File: src/rtl/tt_alu_seq.sv
// Handshaked W-bit ALU with accumulator and shift-add multiplier.
// Optional ALU_SAT_EN: saturating ADD/SUB/ACC.
module tt_alu_seq #(
  parameter int W = 8
) (
  input  logic         clk,
  input  logic         rst_n,
  input  logic         in_valid,
  output logic         in_ready,
  input  logic [2:0]   op,
  input  logic [W-1:0] a,
  input  logic [W-1:0] b,
  output logic         out_valid,
  input  logic         out_ready,
  output logic [W-1:0] result,
  output logic [W-1:0] result_hi,
  output logic         cout,
  output logic         zero
);

  localparam logic [1:0] S_IDLE = 2'd0;
  localparam logic [1:0] S_BUSY = 2'd1;
  localparam logic [1:0] S_HOLD = 2'd2;

  localparam logic [2:0] OP_ADD = 3'd0;
  localparam logic [2:0] OP_SUB = 3'd1;
  localparam logic [2:0] OP_AND = 3'd2;
  localparam logic [2:0] OP_OR  = 3'd3;
  localparam logic [2:0] OP_XOR = 3'd4;
  localparam logic [2:0] OP_ACC = 3'd5;
  localparam logic [2:0] OP_CLR = 3'd6;
  localparam logic [2:0] OP_MUL = 3'd7;

  localparam int CW = $clog2(W);

  logic [1:0]    state;
  logic [W-1:0]  acc;
  logic [W-1:0]  mcand;
  logic [W-1:0]  p_hi;
  logic [W-1:0]  p_lo;
  logic [CW-1:0] cnt;

  logic [W:0]    sum;
  logic [W:0]    dif;
  logic [W:0]    asum;
  logic [W-1:0]  c_res;
  logic          c_cout;
  logic [W-1:0]  c_acc;
  logic          c_acc_we;

  logic [W:0]    step;
  logic [W-1:0]  n_hi;
  logic [W-1:0]  n_lo;

  assign in_ready  = (state == S_IDLE);
  assign out_valid = (state == S_HOLD);

  assign sum  = {1'b0, a} + {1'b0, b};
  assign dif  = {1'b0, a} - {1'b0, b};
  assign asum = {1'b0, acc} + {1'b0, a};

  always_comb begin
    c_res    = '0;
    c_cout   = 1'b0;
    c_acc    = acc;
    c_acc_we = 1'b0;
    unique case (1'b1)
      (op == OP_ADD): begin
        c_res  = sum[W-1:0];
        c_cout = sum[W];
`ifdef ALU_SAT_EN
        if (sum[W]) c_res = '1;
`endif
      end
      (op == OP_SUB): begin
        c_res  = dif[W-1:0];
        c_cout = dif[W];
`ifdef ALU_SAT_EN
        if (dif[W]) c_res = '0;
`endif
      end
      (op == OP_AND): c_res = a & b;
      (op == OP_OR):  c_res = a | b;
      (op == OP_XOR): c_res = a ^ b;
      (op == OP_ACC): begin
        c_res  = asum[W-1:0];
        c_cout = asum[W];
`ifdef ALU_SAT_EN
        if (asum[W]) c_res = '1;
`endif
        c_acc    = c_res;
        c_acc_we = 1'b1;
      end
      (op == OP_CLR): begin
        c_acc    = '0;
        c_acc_we = 1'b1;
      end
      default: ;
    endcase
  end

  // One shift-add step: add multiplicand on LSB, shift {hi,lo} right.
  assign step = {1'b0, p_hi} + (p_lo[0] ? {1'b0, mcand} : '0);
  assign n_hi = step[W:1];
  assign n_lo = {step[0], p_lo[W-1:1]};

  always_ff @(posedge clk or negedge rst_n) begin
    if (!rst_n) begin
      state     <= S_IDLE;
      acc       <= '0;
      mcand     <= '0;
      p_hi      <= '0;
      p_lo      <= '0;
      cnt       <= '0;
      result    <= '0;
      result_hi <= '0;
      cout      <= 1'b0;
      zero      <= 1'b0;
    end else begin
      unique case (state)
        S_IDLE: begin
          if (in_valid) begin
            if (op == OP_MUL) begin
              mcand <= a;
              p_hi  <= '0;
              p_lo  <= b;
              cnt   <= '0;
              state <= S_BUSY;
            end else begin
              result    <= c_res;
              result_hi <= '0;
              cout      <= c_cout;
              zero      <= (c_res == '0);
              if (c_acc_we) acc <= c_acc;
              state     <= S_HOLD;
            end
          end
        end
        S_BUSY: begin
          p_hi <= n_hi;
          p_lo <= n_lo;
          cnt  <= cnt + 1'b1;
          if (cnt == CW'(W - 1)) begin
            result    <= n_lo;
            result_hi <= n_hi;
            cout      <= |n_hi;
            zero      <= ~|{n_hi, n_lo};
            state     <= S_HOLD;
          end
        end
        S_HOLD: begin
          if (out_ready) state <= S_IDLE;
        end
        default: state <= S_IDLE;
      endcase
    end
  end

endmodule

File: config.mk
export PLATFORM = asap7
export DESIGN_NAME = tt_alu_seq
export DESIGN_NICKNAME = d
export VERILOG_FILES = /design/src/rtl/tt_alu_seq.sv
export SDC_FILE = /design/constraint.sdc
export NUM_CORES = 1
export LEC_CHECK = 0
export ABC_CLOCK_PERIOD_IN_PS = 1030
export BUFFER_PORTS_ARGS = -buffer_cell BUFx3_ASAP7_75t_R
export CELL_PAD_IN_SITES_DETAIL_PLACEMENT = 0
export CELL_PAD_IN_SITES_GLOBAL_PLACEMENT = 1
export CORE_MARGIN = 2
export CORE_UTILIZATION = 25
export CORNER = TC
export CTS_CLUSTER_DIAMETER = 8
export CTS_CLUSTER_SIZE = 30
export DETAILED_ROUTE_END_ITERATION = 10
export PLACE_DENSITY = 0.51
export SLEW_MARGIN = 15
export SYNTH_ARGS = -nofsm -noshare
export SYNTH_HDL_FRONTEND = slang
export SYNTH_SLANG_ARGS = --single-unit
File: constraint.sdc
# times in ps, capacitances in fF
create_clock -name clk -period 1030 [get_ports clk]
set_input_delay 103 -clock clk [delete_from_list [all_inputs] [get_ports clk]]
set_output_delay 103 -clock clk [all_outputs]
set_load 0.5 [all_outputs]
==> Yosys cells after proc, flatten, opt, wreduce, memory -nomap -nowiden <==
Cells that the tools add are included.
{ "classes": {"mux": 35, "reduce_logical": 14, "bitwise_logic": 4, "shift": 0, "multipliers": 0, "add_sub_neg": 5, "div": 0, "n_eq_ne": 15, "order_cmp": 0} }
{ "ops": {"columns": ["op", "count"], "rows": [
  ["2-to-1 mux 8 bit", 11],
  ["one-hot mux 8 bit (2 select lines)", 5],
  ["one-hot mux 8 bit (6 select lines)", 1],
  ["adder 8 x 8 -> 9 bit", 3],
  ["OR reduction 16 bit", 1],
  ["equality test 3 bit, second input constant", 5],
  ["AND reduction 3 bit", 3],
  ["subtractor 8 x 8 -> 9 bit", 1],
  ["AND 8 bit", 1],
  ["logical NOT 8 bit", 1],
  ["2-to-1 mux 2 bit", 4],
  ["OR 8 bit", 1],
  ["OR reduction 8 bit", 1],
  ["bitwise XOR 8 bit", 1],
  ["2-to-1 mux 1 bit", 7],
  ["equality test 3 x 2 -> 1 bit, second input constant", 2],
  ["2-to-1 mux 3 bit", 2],
  ["!= test 2 bit, second input constant", 3],
  ["one-hot mux 2 bit (3 select lines)", 1],
  ["one-hot mux 3 bit (2 select lines)", 1],
  ["AND reduction 5 bit", 1],
  ["!= test 2 x 1 -> 1 bit, second input constant", 2],
  ["one-hot mux 1 bit (2 select lines)", 2],
  ["AND reduction 4 bit", 1],
  ["11 further kinds", 12]
]} }
{ "word_totals": {"input_bits": 23, "regBits": 55, "latchBits": 0, "ramBits": 0, "memories": 0, "out_inout_bits": 20, "wordCells": 83, "mem_bits_ro": 0} }

==> Longest topological paths before layout <==
Gate-level depths: netlist of run 1.
{ "logic_depth": {"depth_word": 6, "mapped_depth": 13, "mapped_depth_nobuf": 12} }

==> Worst setup path before layout of run 1 <==
No wires, ideal clock.
{ "synth_path": {"kind": "reg2reg", "from": "register p_lo[0]", "to": "register cout", "required_ps": 1004.0, "stages_incl_launch_ff": 14, "n_path_buf": 3, "setup_slack_ps": 547.5, "setup_time_ps": 26.0, "synth_period_minus_slack_ps": 482.5, "arrival_time_ps": 456.6, "cell_sequence": "DFFASRHQNx1 > BUFx6f > BUFx2 > BUFx2 > OR2x2 > FAx1 > INVx1 > AO21x1 > AO221x2 > AO221x1 > AO32x1 > OA211x2 > AND5x1 > AOI211x1"} }
{ "synth_between": {"elab_chain_cells": 5} }
{ "synth_rtl": {"columns": ["item", "line", "text"], "rows": [
  ["start: declaration", "40", "logic [W-1:0] p_lo;"],
  ["start signal: assignment", "141", "p_lo <= n_lo;"],
  ["2-to-1 mux 8 bit", "103", "assign step = {1'b0, p_hi} + (p_lo[0] ? {1'b0, mcand} : '0);"],
  ["adder 8 x 8 -> 9 bit", "103", null],
  ["OR reduction 8 bit", "146", "cout <= |n_hi;"],
  ["2-to-1 mux 1 bit", "143", "if (cnt == CW'(W - 1)) begin"],
  ["one-hot mux 1 bit (2 select lines)", "120", "unique case (state)"],
  ["end signal: assignment", "132", "cout <= c_cout;"],
  ["end signal: assignment", "146", null],
  ["end: declaration", "17", "output logic cout,"]
]} }
Every way passes these cells. The select of a mux whose other input is x is not followed.
A chain may end at the register's enable or synchronous reset.

==> Worst setup path in the final report of run 1 <==
Same ends and word-level chain as after synthesis.

==> summary.log, run 1 <==
qor: outcome.status finished clean
qor: worst_setup_path.rrSetupSlack 508 ps
qor: synthesis.synthDominantCellAreaShare 0.293
qor: clocking.clock_sinks 55
qor: worst_setup_path.cp_data_arrival_time 566 ps
qor: routing.post-route-drc-count 0
qor: sta.grt_setup_unrepaired no
qor: worst_setup_path.worst_path_max_delay_cell DFFASRHQNx1_ASAP7_75t_R
qor: clocking.cts.repair.resized 0
qor: floorplan.fp.dieW 20.9 um
qor: routing.drt-pass1-iter-count 3
qor: run.timing.max_cap.violations 0
qor: worst_setup_path.crit_path_end_kind flip-flop
qor: worst_setup_path.worst-path-stages 10
qor: synthesis.synth_cell_types 41
qor: worst_setup_path.timing.critical_path.slowest_cell_delay 140 ps
qor: sta.hold_ws 54.6 ps
qor: power.power.static_leakage 53.2 nW
qor: routing.via_per_inst 7.25
qor: floorplan.die_height 20.9 um
qor: layout.layout_common_cells INVx1_ASAP7_75t_R, DFFASRHQNx1_ASAP7_75t_R, TIEHIx1_ASAP7_75t_R, AO21x1_ASAP7_75t_R, BUFx3_ASAP7_75t_R
qor: clocking.clkLatencyLatePin 63 ps
qor: synthesis.yosys_register_bits 55
qor: routing.routed.top_layer M5
qor: sta.setup-tns-final 0 ps
qor: routing.wirelength 1.87 mm
qor: clocking.cts.clk_slew.worst_paths 33 ps
qor: worst_setup_path.critical_path.max_fanout 27
qor: synthesis.synth_fa_ha_area_frac 0.0559
qor: synthesis.syn_area 71.2 sq um
qor: layout.final_nets 654
qor: worst_hold_path.holdPathStages 1
qor: global_routing.via_count_of_the_first_global_routing_pass 4,806
qor: clocking.deepest_level_of_the_cts_h_tree 2
qor: worst_setup_path.crit_path_start_kind flip-flop
qor: place.place_hpwl 1.45 mm
qor: place.placement.io_buffers 42
qor: synthesis.synth.yosys.warnings 1
qor: layout.layout-drive-gt1-share 0.321
qor: sta.timing_hold_violations_final 0
qor: sta.slew_hr 0.346
qor: worst_setup_path.timing.critical_path.max_delay_family compound AO/OA/AOI/OAI gates
qor: worst_setup_path.cp.required 1074 ps
qor: clocking.buffers_inserted_during_post_cts_setup_optimization 0
qor: floorplan.initial_utilization 0.257
qor: synthesis.combinational_family_with_the_most_area_after_synthesis compound AO/OA/AOI/OAI gates
qor: sta.drv_slew 0
qor: routing.final_antenna_net_count 0
qor: power.power_density 4990 mW/mm^2
qor: synthesis.post_synth_inst_count 557
qor: floorplan.std_cell_rows 61
qor: routing.dr_wl_m4 134 um
qor: place.place_inst 740
qor: synthesis.synth.yosys.seq_area_share 0.293
qor: clocking.cts_tree done
qor: worst_setup_path.worst-setup-path-type reg -> reg
qor: routing.post_drt_wl_per_cell 2.49 um
qor: routing.amount_of_wire_on_m3_after_detailed_routing 853 um
qor: worst_hold_path.hold_crit_class reg -> reg
qor: sta.worst-slew-pin-transition 209 ps
qor: layout.antenna_cells 0
qor: layout.final_common_cell INVx1_ASAP7_75t_R
qor: layout.syn2layout_area_growth 11.2%
qor: power.ir_drop 0.000972 V
qor: power.finalPower 0.395 mW
qor: synthesis.synth.top_cells.by_area DFFASRHQNx1_ASAP7_75t_R, AO21x1_ASAP7_75t_R, NAND2x1_ASAP7_75t_R, XNOR2x2_ASAP7_75t_R, INVx1_ASAP7_75t_R
qor: sta.setup_viol 0
qor: synthesis.synth_area_per_cell 0.128 sq um
qor: synthesis.synth_xor_area_frac 0.0631
qor: clocking.clock_path_buffers 2
qor: synthesis.yosys.area_share.simple 0.201
qor: routing.route.vias.total 5,420
qor: routing.route.layer.m2.wl 846 um
qor: clocking.clk_root_buffer_cell BUFx4_ASAP7_75t_R
qor: global_routing.pin_count_of_the_biggest_net_entering_global_routing 56
qor: clocking.cts-hold-fix-buffers 0
qor: floorplan.area_enclosed_by_the_die_boundary 436 sq um
qor: global_routing.track_usage 0.0508
qor: layout.fillCellCount 1,306
qor: worst_setup_path.cp_num_buf_inv 1
qor: layout.final-instance-count-excl-fill 748
qor: synthesis.synth-compound-area-share 0.303
qor: sta.fin_skew 5.42 ps
qor: worst_setup_path.r2r_cells 10
qor: floorplan.io_pins 43
qor: floorplan.placeableCoreArea 277 sq um
qor: synthesis.ys_async_sr_fraction 1.00
qor: synthesis.synthDominantAreaCellType DFFASRHQNx1_ASAP7_75t_R
qor: routing.drt-initial-drc-count 131
qor: global_routing.grt_pass1_wl 2.80 mm
qor: place.place.gp.congestion 0.558
qor: sta.timing.final.crit_period 522 ps
qor: sta.fraction_of_the_cycle_the_final_worst_path_needs 0.507
qor: global_routing.gr-total-overflow 0
qor: sta.fmax 1920 MHz
qor: worst_setup_path.cp_cell_sequence OR3x1 -> FAx1 -> INVx1 -> AO21x1 -> AO221x2 -> AO221x1 -> AO32x1 -> OA211x2 -> AND5x1 -> AOI211x1
qor: synthesis.synth-main-ff-cell DFFASRHQNx1_ASAP7_75t_R
qor: clocking.numCtsBuffers 5
stage by stage:
stage / instance area (sq um) / worst slack [ps] / utilization
finish: 79.1 / 508 / 0.286
global route: 79.1 / 492 / 0.286
CTS: 79.1 / 508 / 0.286
detailed placement: 78.0 / 509 / 0.282
global placement: 78.0 / 518 / 0.282
floorplan: 73.5 / 547 / -
synth_stat cells, types with 9 or more instances:
| cell type | count |
|---|---|
| NOR2x1_ASAP7_75t_R | 26 |
| AND2x2_ASAP7_75t_R | 23 |
| OR2x2_ASAP7_75t_R | 15 |
| NAND2x1_ASAP7_75t_R | 35 |
| AND3x1_ASAP7_75t_R | 17 |
| INVx1_ASAP7_75t_R | 69 |
| DFFASRHQNx1_ASAP7_75t_R | 55 |
| XOR2x2_ASAP7_75t_R | 9 |
| OR3x1_ASAP7_75t_R | 21 |
| AOI21x1_ASAP7_75t_R | 11 |
| OAI21x1_ASAP7_75t_R | 17 |
| OA211x2_ASAP7_75t_R | 22 |
| OA21x2_ASAP7_75t_R | 26 |
| BUFx2_ASAP7_75t_R | 31 |
| MAJx2_ASAP7_75t_R | 21 |
| XNOR2x2_ASAP7_75t_R | 19 |
| AO32x1_ASAP7_75t_R | 11 |
| AO21x1_ASAP7_75t_R | 50 |
final timing paths:
path                                end         start
min reg2reg                result_hi[6]  result_hi[6]
min in group asynchronous        cnt[1]         rst_n
max reg2reg                        cout       p_lo[0]
max in group asynchronous      mcand[5]         rst_n
max                                cout       p_lo[0]
min                        result_hi[6]  result_hi[6]
where the power goes:
part	total, mW	internal [mW]	switching (mW)	leakage (nW)
registers	0.133	0.0940	0.0393	9.11
logic	0.225	0.115	0.110	42.9
clock network	0.0372	0.0143	0.0229	1.17
layer usage:
metal / up-vias / track usage
M5: 0 / 0.00858
M3: 240 / 0.0964
M6: 0 / 0
M1: 2018 / -
M7: - / 0
M4: 31 / 0.0159
M2: 3131 / 0.126
state kept, by name, summed over array words and instances, names as in the netlist:
| signal | count |
|---|---|
| p_lo | 8 |
| zero | 1 |
| result | 8 |
| state | 2 |
| cout | 1 |
| cnt | 3 |
| result_hi | 8 |
| acc | 8 |
| mcand | 8 |
| p_hi | 8 |
cell families after synthesis:
kind of cell               Yosys count
adders and majority gates           27
AOI/OAI and AO/OA                  183
xor gates and xnor gates            28
DFF                                 55
other                                1
buffers and inverters              106
and+or+nand+nor                    157
layout make-up:
cell class	instances	area [sq um]	share of cell area
multi-input combinational	395	44.3	0.560
sequential	55	20.8	0.263
timing repair buffer	43	3.76	0.0475
tap	122	3.56	0.0450
inverter	70	3.08	0.0389
tie	55	2.41	0.0304
clock buffer	6	0.714	0.00903
clock inverter	2	0.423	0.00534
Note: power is estimated with default switching activity, not from simulation.
==> run 2: changes to the inputs <==
Settings changed: ABC_CLOCK_PERIOD_IN_PS 1030 to 510.
Clock period 1030 ps to 510 ps, I/O delays scaled along.
==> summary.log, run 2 (same netlist as run 1, synthesis figures left out) <==
qor: floorplan.die_height 20.9 um [unchanged]
qor: place.place.gp.congestion 0.570 [+2.0%]
qor: layout.layout_common_cells INVx1_ASAP7_75t_R, DFFASRHQNx1_ASAP7_75t_R, TIEHIx1_ASAP7_75t_R, AO21x1_ASAP7_75t_R, BUFx3_ASAP7_75t_R
qor: worst_setup_path.cp_data_arrival_time 506 ps [-60 ps]
qor: clocking.clk_root_buffer_cell BUFx4_ASAP7_75t_R
qor: layout.final_common_cell INVx1_ASAP7_75t_R
qor: run.timing.max_cap.violations 0 [unchanged]
qor: clocking.buffers_inserted_during_post_cts_setup_optimization 0 [unchanged]
qor: routing.amount_of_wire_on_m3_after_detailed_routing 888 um [+4.1%]
qor: floorplan.initial_utilization 0.257 [unchanged]
qor: routing.dr_wl_m4 140 um [+4.5%]
qor: floorplan.std_cell_rows 61 [unchanged]
qor: worst_setup_path.crit_path_start_kind flip-flop
qor: sta.worst-slew-pin-transition 187 ps [-22.6 ps]
qor: global_routing.pin_count_of_the_biggest_net_entering_global_routing 56 [unchanged]
qor: sta.timing_hold_violations_final 0 [unchanged]
qor: clocking.cts-hold-fix-buffers 0 [unchanged]
qor: global_routing.track_usage 0.0514 [+0.000545]
qor: worst_setup_path.worst_path_most_repeated_cell AO32x1_ASAP7_75t_R
qor: sta.drv_slew 0 [unchanged]
qor: layout.final_nets 657 [+0.46%]
qor: clocking.clock_path_buffers 2 [unchanged]
qor: place.placement.io_buffers 42 [unchanged]
qor: sta.fin_skew 6.30 ps [+0.878 ps]
qor: worst_setup_path.cp_cell_sequence OR3x1 -> FAx1 -> INVx1 -> AO21x1 -> AO221x2 -> AO221x1 -> AO32x1 -> OA211x2 -> AO32x1 -> AO21x2
qor: sta.slew_hr 0.417 [+0.0705]
qor: place.preCtsSetupSlack 65.1 ps [-444 ps]
qor: clocking.deepest_level_of_the_cts_h_tree 2 [unchanged]
qor: worst_setup_path.critical_path.max_fanout 5 [-81%]
qor: power.power_density 10,100 mW/mm^2 [+100%]
qor: routing.via_per_inst 7.30 [+0.78%]
qor: power.ir_drop 0.00170 V [+75%]
qor: global_routing.grt_pass1_wl 2.84 mm [+1.4%]
qor: routing.post-route-drc-count 0 [unchanged]
qor: floorplan.area_enclosed_by_the_die_boundary 436 sq um [unchanged]
qor: sta.grt_setup_unrepaired no
qor: routing.wirelength 1.90 mm [+2.1%]
qor: routing.route.vias.total 5,484 [+1.2%]
qor: worst_setup_path.cp.required 570 ps [-504 ps]
qor: clocking.clock_sinks 55 [unchanged]
qor: floorplan.io_pins 43 [unchanged]
qor: sta.setup-tns-final 0 ps [unchanged]
qor: routing.drt-initial-drc-count 121 [-7.6%]
qor: layout.layout-drive-gt1-share 0.324 [+0.00324]
qor: layout.antenna_cells 0 [unchanged]
qor: routing.drt-pass1-iter-count 3 [unchanged]
qor: routing.final_antenna_net_count 0 [unchanged]
qor: layout.syn2layout_area_growth 11.1% [about the same]
qor: sta.timing.final.crit_period 446 ps [-75.5 ps]
qor: clocking.cts.repair.resized 0 [unchanged]
qor: worst_setup_path.worst_path_max_delay_cell DFFASRHQNx1_ASAP7_75t_R
qor: power.power.static_leakage 53.4 nW [+0.35%]
qor: floorplan.placeableCoreArea 277 sq um [unchanged]
qor: global_routing.gr-total-overflow 0 [unchanged]
qor: outcome.status finished clean
qor: place.place_hpwl 1.48 mm [+1.8%]
qor: routing.route.layer.m2.wl 847 um [+0.12%]
qor: floorplan.fp.dieW 20.9 um [unchanged]
qor: clocking.clkLatencyLatePin 64 ps [about the same]
qor: power.finalPower 0.796 mW [+100%]
qor: clocking.cts.clk_slew.worst_paths 35 ps [about the same]
qor: sta.fmax 2240 MHz [+17%]
qor: worst_setup_path.timing.critical_path.slowest_cell_delay 84 ps [-56 ps]
qor: sta.fraction_of_the_cycle_the_final_worst_path_needs 0.875 [+0.369]
qor: worst_setup_path.worst-setup-path-type reg -> reg
qor: sta.setup_viol 0 [unchanged]
qor: global_routing.via_count_of_the_first_global_routing_pass 4,872 [+1.4%]
qor: clocking.cts_tree done
qor: worst_hold_path.hold_crit_class in -> reg
qor: sta.worst_slack 63.6 ps [-444 ps]
qor: routing.post_drt_wl_per_cell 2.54 um [+1.7%]
qor: worst_setup_path.crit_path_end_kind flip-flop
qor: clocking.numCtsBuffers 5 [unchanged]
## run 2: worst max-delay path, delay by kind of cell, from the launching register on
kind / cells / cell delay, ps
AOI/OAI and AO/OA: 7 / 248
DFF: 1 / 84
adders and majority gates: 1 / 34
and+or+nand+nor: 1 / 46
buffers and inverters: 1 / 30
## run 2: power breakdown
group          switching (mW)  internal, mW
clock network          0.0476        0.0216
logic                   0.231         0.234
registers              0.0720         0.190
total                   0.351         0.446
## run 2: final timing paths
check / slack (ps) / cells after the start / start / end
max in group asynchronous: 457 / 1 / rst_n / mcand[4]
hold / removal: 7 / 3 / out_ready / state[1]
setup reg to reg: 64 / 10 / mcand[0] / zero
setup / recovery: 64 / 10 / mcand[0] / zero
hold reg to reg: 55 / 1 / result_hi[6] / result_hi[6]
min in group asynchronous: 9 / 1 / rst_n / cnt[2]
## run 2: layout make-up
class / count / area, sq um
clock buffers: 5 / 0.510
fillers: 1301 / 198
inverters: 70 / 3.08
tie cells: 55 / 2.41
well taps: 122 / 3.56
multi-input cells: 395 / 44.3
flip-flops and latches: 55 / 20.8
clock inverters: 3 / 0.292
repair buffers: 46 / 4.02
## run 2: per-layer routing
metal / up-vias / track usage / share of wire
M1: 2024 / - / -
M2: 3199 / 0.126 / 0.44
M3: 239 / 0.100 / 0.47
M4: 22 / 0.0154 / 0.074
M5: 0 / 0.00793 / 0.015
M6: 0 / 0 / 0
M7: - / 0 / 0
## run 2: per-stage QoR
stage | utilization | hold WS, ps | instance area, sq um | std cells
after CTS | 0.286 | 5.20 | 79.1 | 751
after global placement | 0.283 | 56.8 | 78.3 | 743
after floorplan | - | 29.8 | 73.5 | 611
after global routing | 0.286 | 4.98 | 79.1 | 751
final | 0.286 | 7.11 | 79.1 | 751
after detailed placement | 0.283 | 58.0 | 78.3 | 743
==> run 3: changes to the inputs <==
Settings changed: RECOVER_POWER from default to 100.
==> summary.log, run 3 (same netlist as run 1, synthesis figures left out) <==
qor: outcome.status finished clean
qor: clocking.clk_root_buffer_cell BUFx4_ASAP7_75t_R
qor: place.place.gp.congestion 0.570 [unchanged]
qor: routing.post-route-drc-count 0 [unchanged]
qor: global_routing.track_usage 0.0514 [unchanged]
qor: worst_hold_path.hold_crit_class in -> reg
qor: worst_setup_path.cp.required 569 ps [about the same]
qor: global_routing.via_count_of_the_first_global_routing_pass 4,872 [unchanged]
qor: sta.worst_slack 59.6 ps [-4.07 ps]
qor: clocking.cts.clk_slew.worst_paths 35 ps [about the same]
qor: sta.slew_hr 0.180 [-0.237]
qor: power.power_switching_share 0.443 [+0.00300]
qor: power.power_density 10,000 mW/mm^2 [-0.54%]
qor: power.comb_power_share 0.580 [-0.004]
qor: sta.fmax 2220 MHz [-0.90%]
qor: clocking.deepest_level_of_the_cts_h_tree 2 [unchanged]
qor: sta.timing_hold_violations_final 0 [unchanged]
qor: sta.worst-slew-pin-transition 262 ps [+75.8 ps]
qor: layout.layout.core_utilization 0.284 [-0.00137]
qor: layout.final-instance-count-excl-fill 751 [unchanged]
qor: floorplan.die_height 20.9 um [unchanged]
qor: worst_setup_path.crit_path_start_kind flip-flop
qor: power.intPower 0.439 mW [-1.5%]
qor: global_routing.globalRoutem4Util 0.0154 [unchanged]
qor: floorplan.fp.dieW 20.9 um [unchanged]
qor: sta.setup-tns-final 0 ps [unchanged]
qor: global_routing.pin_count_of_the_biggest_net_entering_global_routing 56 [unchanged]
qor: place.placement.io_buffers 42 [unchanged]
qor: floorplan.io_pins 43 [unchanged]
qor: floorplan.initial_utilization 0.257 [unchanged]
qor: routing.via_per_inst 7.28 [-0.24%]
qor: clocking.clock_path_buffers 2 [unchanged]
qor: routing.amount_of_wire_on_m3_after_detailed_routing 890 um [+0.23%]
qor: floorplan.area_enclosed_by_the_die_boundary 436 sq um [unchanged]
qor: worst_hold_path.holdPathStages 3 [unchanged]
qor: global_routing.global_route.usage.m3 0.100 [unchanged]
qor: power.power.clock.fraction 0.087 [about the same]
qor: worst_setup_path.cp_data_arrival_time 510 ps [+4 ps]
qor: routing.dr_wl_m4 137 um [-2.1%]
qor: power.net_switching 0.349 mW [-0.34%]
qor: power.finalPower 0.788 mW [-1.0%]
qor: sta.drv_slew 0 [unchanged]
qor: sta.setup_viol 0 [unchanged]
qor: worst_setup_path.critical_path.max_fanout 5 [unchanged]
qor: sta.fraction_of_the_cycle_the_final_worst_path_needs 0.883 [+0.00798]
qor: routing.wirelength 1.91 mm [about the same]
qor: run.timing.max_cap.violations 0 [unchanged]
qor: power.ir_drop 0.00170 V [about the same]
qor: clocking.numCtsBuffers 5 [unchanged]
qor: clocking.cts_tree done
qor: clocking.buffers_inserted_during_post_cts_setup_optimization 0 [unchanged]
qor: layout.final_common_cell INVx1_ASAP7_75t_R
qor: routing.route.vias.total 5,471 [-0.24%]
qor: global_routing.grt_pass1_wl 2.84 mm [unchanged]
qor: power.power.sequential.fraction 0.332 [+0.003]
qor: routing.final_antenna_net_count 0 [unchanged]
qor: worst_setup_path.worst-setup-path-type reg -> reg
qor: worst_setup_path.r2r_cells 10 [unchanged]
qor: floorplan.placeableCoreArea 277 sq um [unchanged]
qor: clocking.clkLatencyLatePin 64 ps [about the same]
qor: clocking.cts-hold-fix-buffers 0 [unchanged]
qor: layout.layout-drive-gt1-share 0.323 [-0.00159]
qor: worst_setup_path.crit_path_end_kind flip-flop
qor: power.power.static_leakage 52.2 nW [-2.3%]
qor: place.place_inst 743 [unchanged]
qor: sta.fin_skew 6.28 ps [-0.0174 ps]
qor: place.place_hpwl 1.48 mm [unchanged]
qor: routing.post_drt_wl_per_cell 2.54 um [about the same]
qor: sta.timing.final.crit_period 450 ps [+4.07 ps]
qor: layout.fillCellCount 1,313 [+0.92%]
qor: floorplan.std_cell_rows 61 [unchanged]
qor: sta.grt_setup_unrepaired no
qor: routing.drt-initial-drc-count 129 [+6.6%]
qor: clocking.clock_sinks 55 [unchanged]
qor: routing.route.layer.m2.wl 849 um [+0.24%]
qor: layout.final_nets 657 [unchanged]
qor: global_routing.gr-total-overflow 0 [unchanged]
qor: global_routing.top_usage_layer M2
qor: place.preCtsSetupSlack 65.1 ps [unchanged]
qor: clocking.cts.repair.resized 0 [unchanged]
qor: routing.drt-pass1-iter-count 3 [unchanged]
qor: layout.antenna_cells 0 [unchanged]
qor: layout.layout_common_cells INVx1_ASAP7_75t_R, DFFASRHQNx1_ASAP7_75t_R, TIEHIx1_ASAP7_75t_R, AO21x1_ASAP7_75t_R, NAND2x1_ASAP7_75t_R
qor: layout.syn2layout_area_growth 10.6%
qor: global_routing.global_route.usage.m2 0.126 [unchanged]
run 3: changes by cell type in the layout (fill, tap and decap cells not counted):
cell / previous run / this run
AO221x2_ASAP7_75t_R: 1 / 0
AO221x1_ASAP7_75t_R: 7 / 8
BUFx2_ASAP7_75t_R: 0 / 25
BUFx3_ASAP7_75t_R: 46 / 21
run 3: routing by layer:
layer	share of wire	up-vias
M7	0	-
M1	-	2024
M3	0.47	230
M2	0.45	3195
M6	0	0
M5	0.015	0
M4	0.072	22
run 3: per-stage QoR:
| stage | hold slack [ps] | instance area [sq um] |
|---|---|---|
| 2_1_floorplan | 29.8 | 73.5 |
| 3_3_place_gp | 56.8 | 78.3 |
| 3_5_place_dp | 58.0 | 78.3 |
| 4_1_cts | 5.20 | 79.1 |
| 5_1_grt | 4.98 | 78.7 |
| 6_report | 7.22 | 78.7 |
run 3: layout make-up:
cell class / instances / area (sq um) / area share
Tap cell: 122 / 3.56 / 0.0452
Clock buffer: 5 / 0.510 / 0.00649
Sequential cell: 55 / 20.8 / 0.265
Timing Repair Buffer: 46 / 3.66 / 0.0465
Clock inverter: 3 / 0.292 / 0.00371
Multi-Input combinational cell: 395 / 44.3 / 0.563
Inverter: 70 / 3.08 / 0.0391
Tie cell: 55 / 2.41 / 0.0306
run 3: worst max-delay path, cell delays in order, from the launching register on:
cell and delay [ps]:
DFFASRHQNx1_ASAP7_75t_R 83, OR3x1_ASAP7_75t_R 46, FAx1_ASAP7_75t_R 35, INVx1_ASAP7_75t_R 31, AO21x1_ASAP7_75t_R 31, AO221x1_ASAP7_75t_R 46
AO221x1_ASAP7_75t_R 42, AO32x1_ASAP7_75t_R 34, OA211x2_ASAP7_75t_R 41, AO32x1_ASAP7_75t_R 30, AO21x2_ASAP7_75t_R 26
run 3: final timing paths:
| path | startpoint | slack, ps | end |
|---|---|---|---|
| worst max register to register | mcand[0] | 60 | zero |
| worst min register to register | result_hi[6] | 55 | result_hi[6] |
| max in group asynchronous | rst_n | 424 | mcand[4] |
| worst min-delay path | out_ready | 7 | state[1] |
| worst max-delay path | mcand[0] | 60 | zero |
| min in group asynchronous | rst_n | 34 | cnt[2] |
run 3: power groups by stage:
stage	Combinational [mW]	Clock [mW]	Sequential (mW)
after CTS	0.469	0.0704	0.262
after detailed placement	0.468	0	0.266
after global routing	0.482	0.0733	0.267
after floorplan	0.415	0	0.239
final	0.457	0.0687	0.262
after global placement	0.467	0	0.266
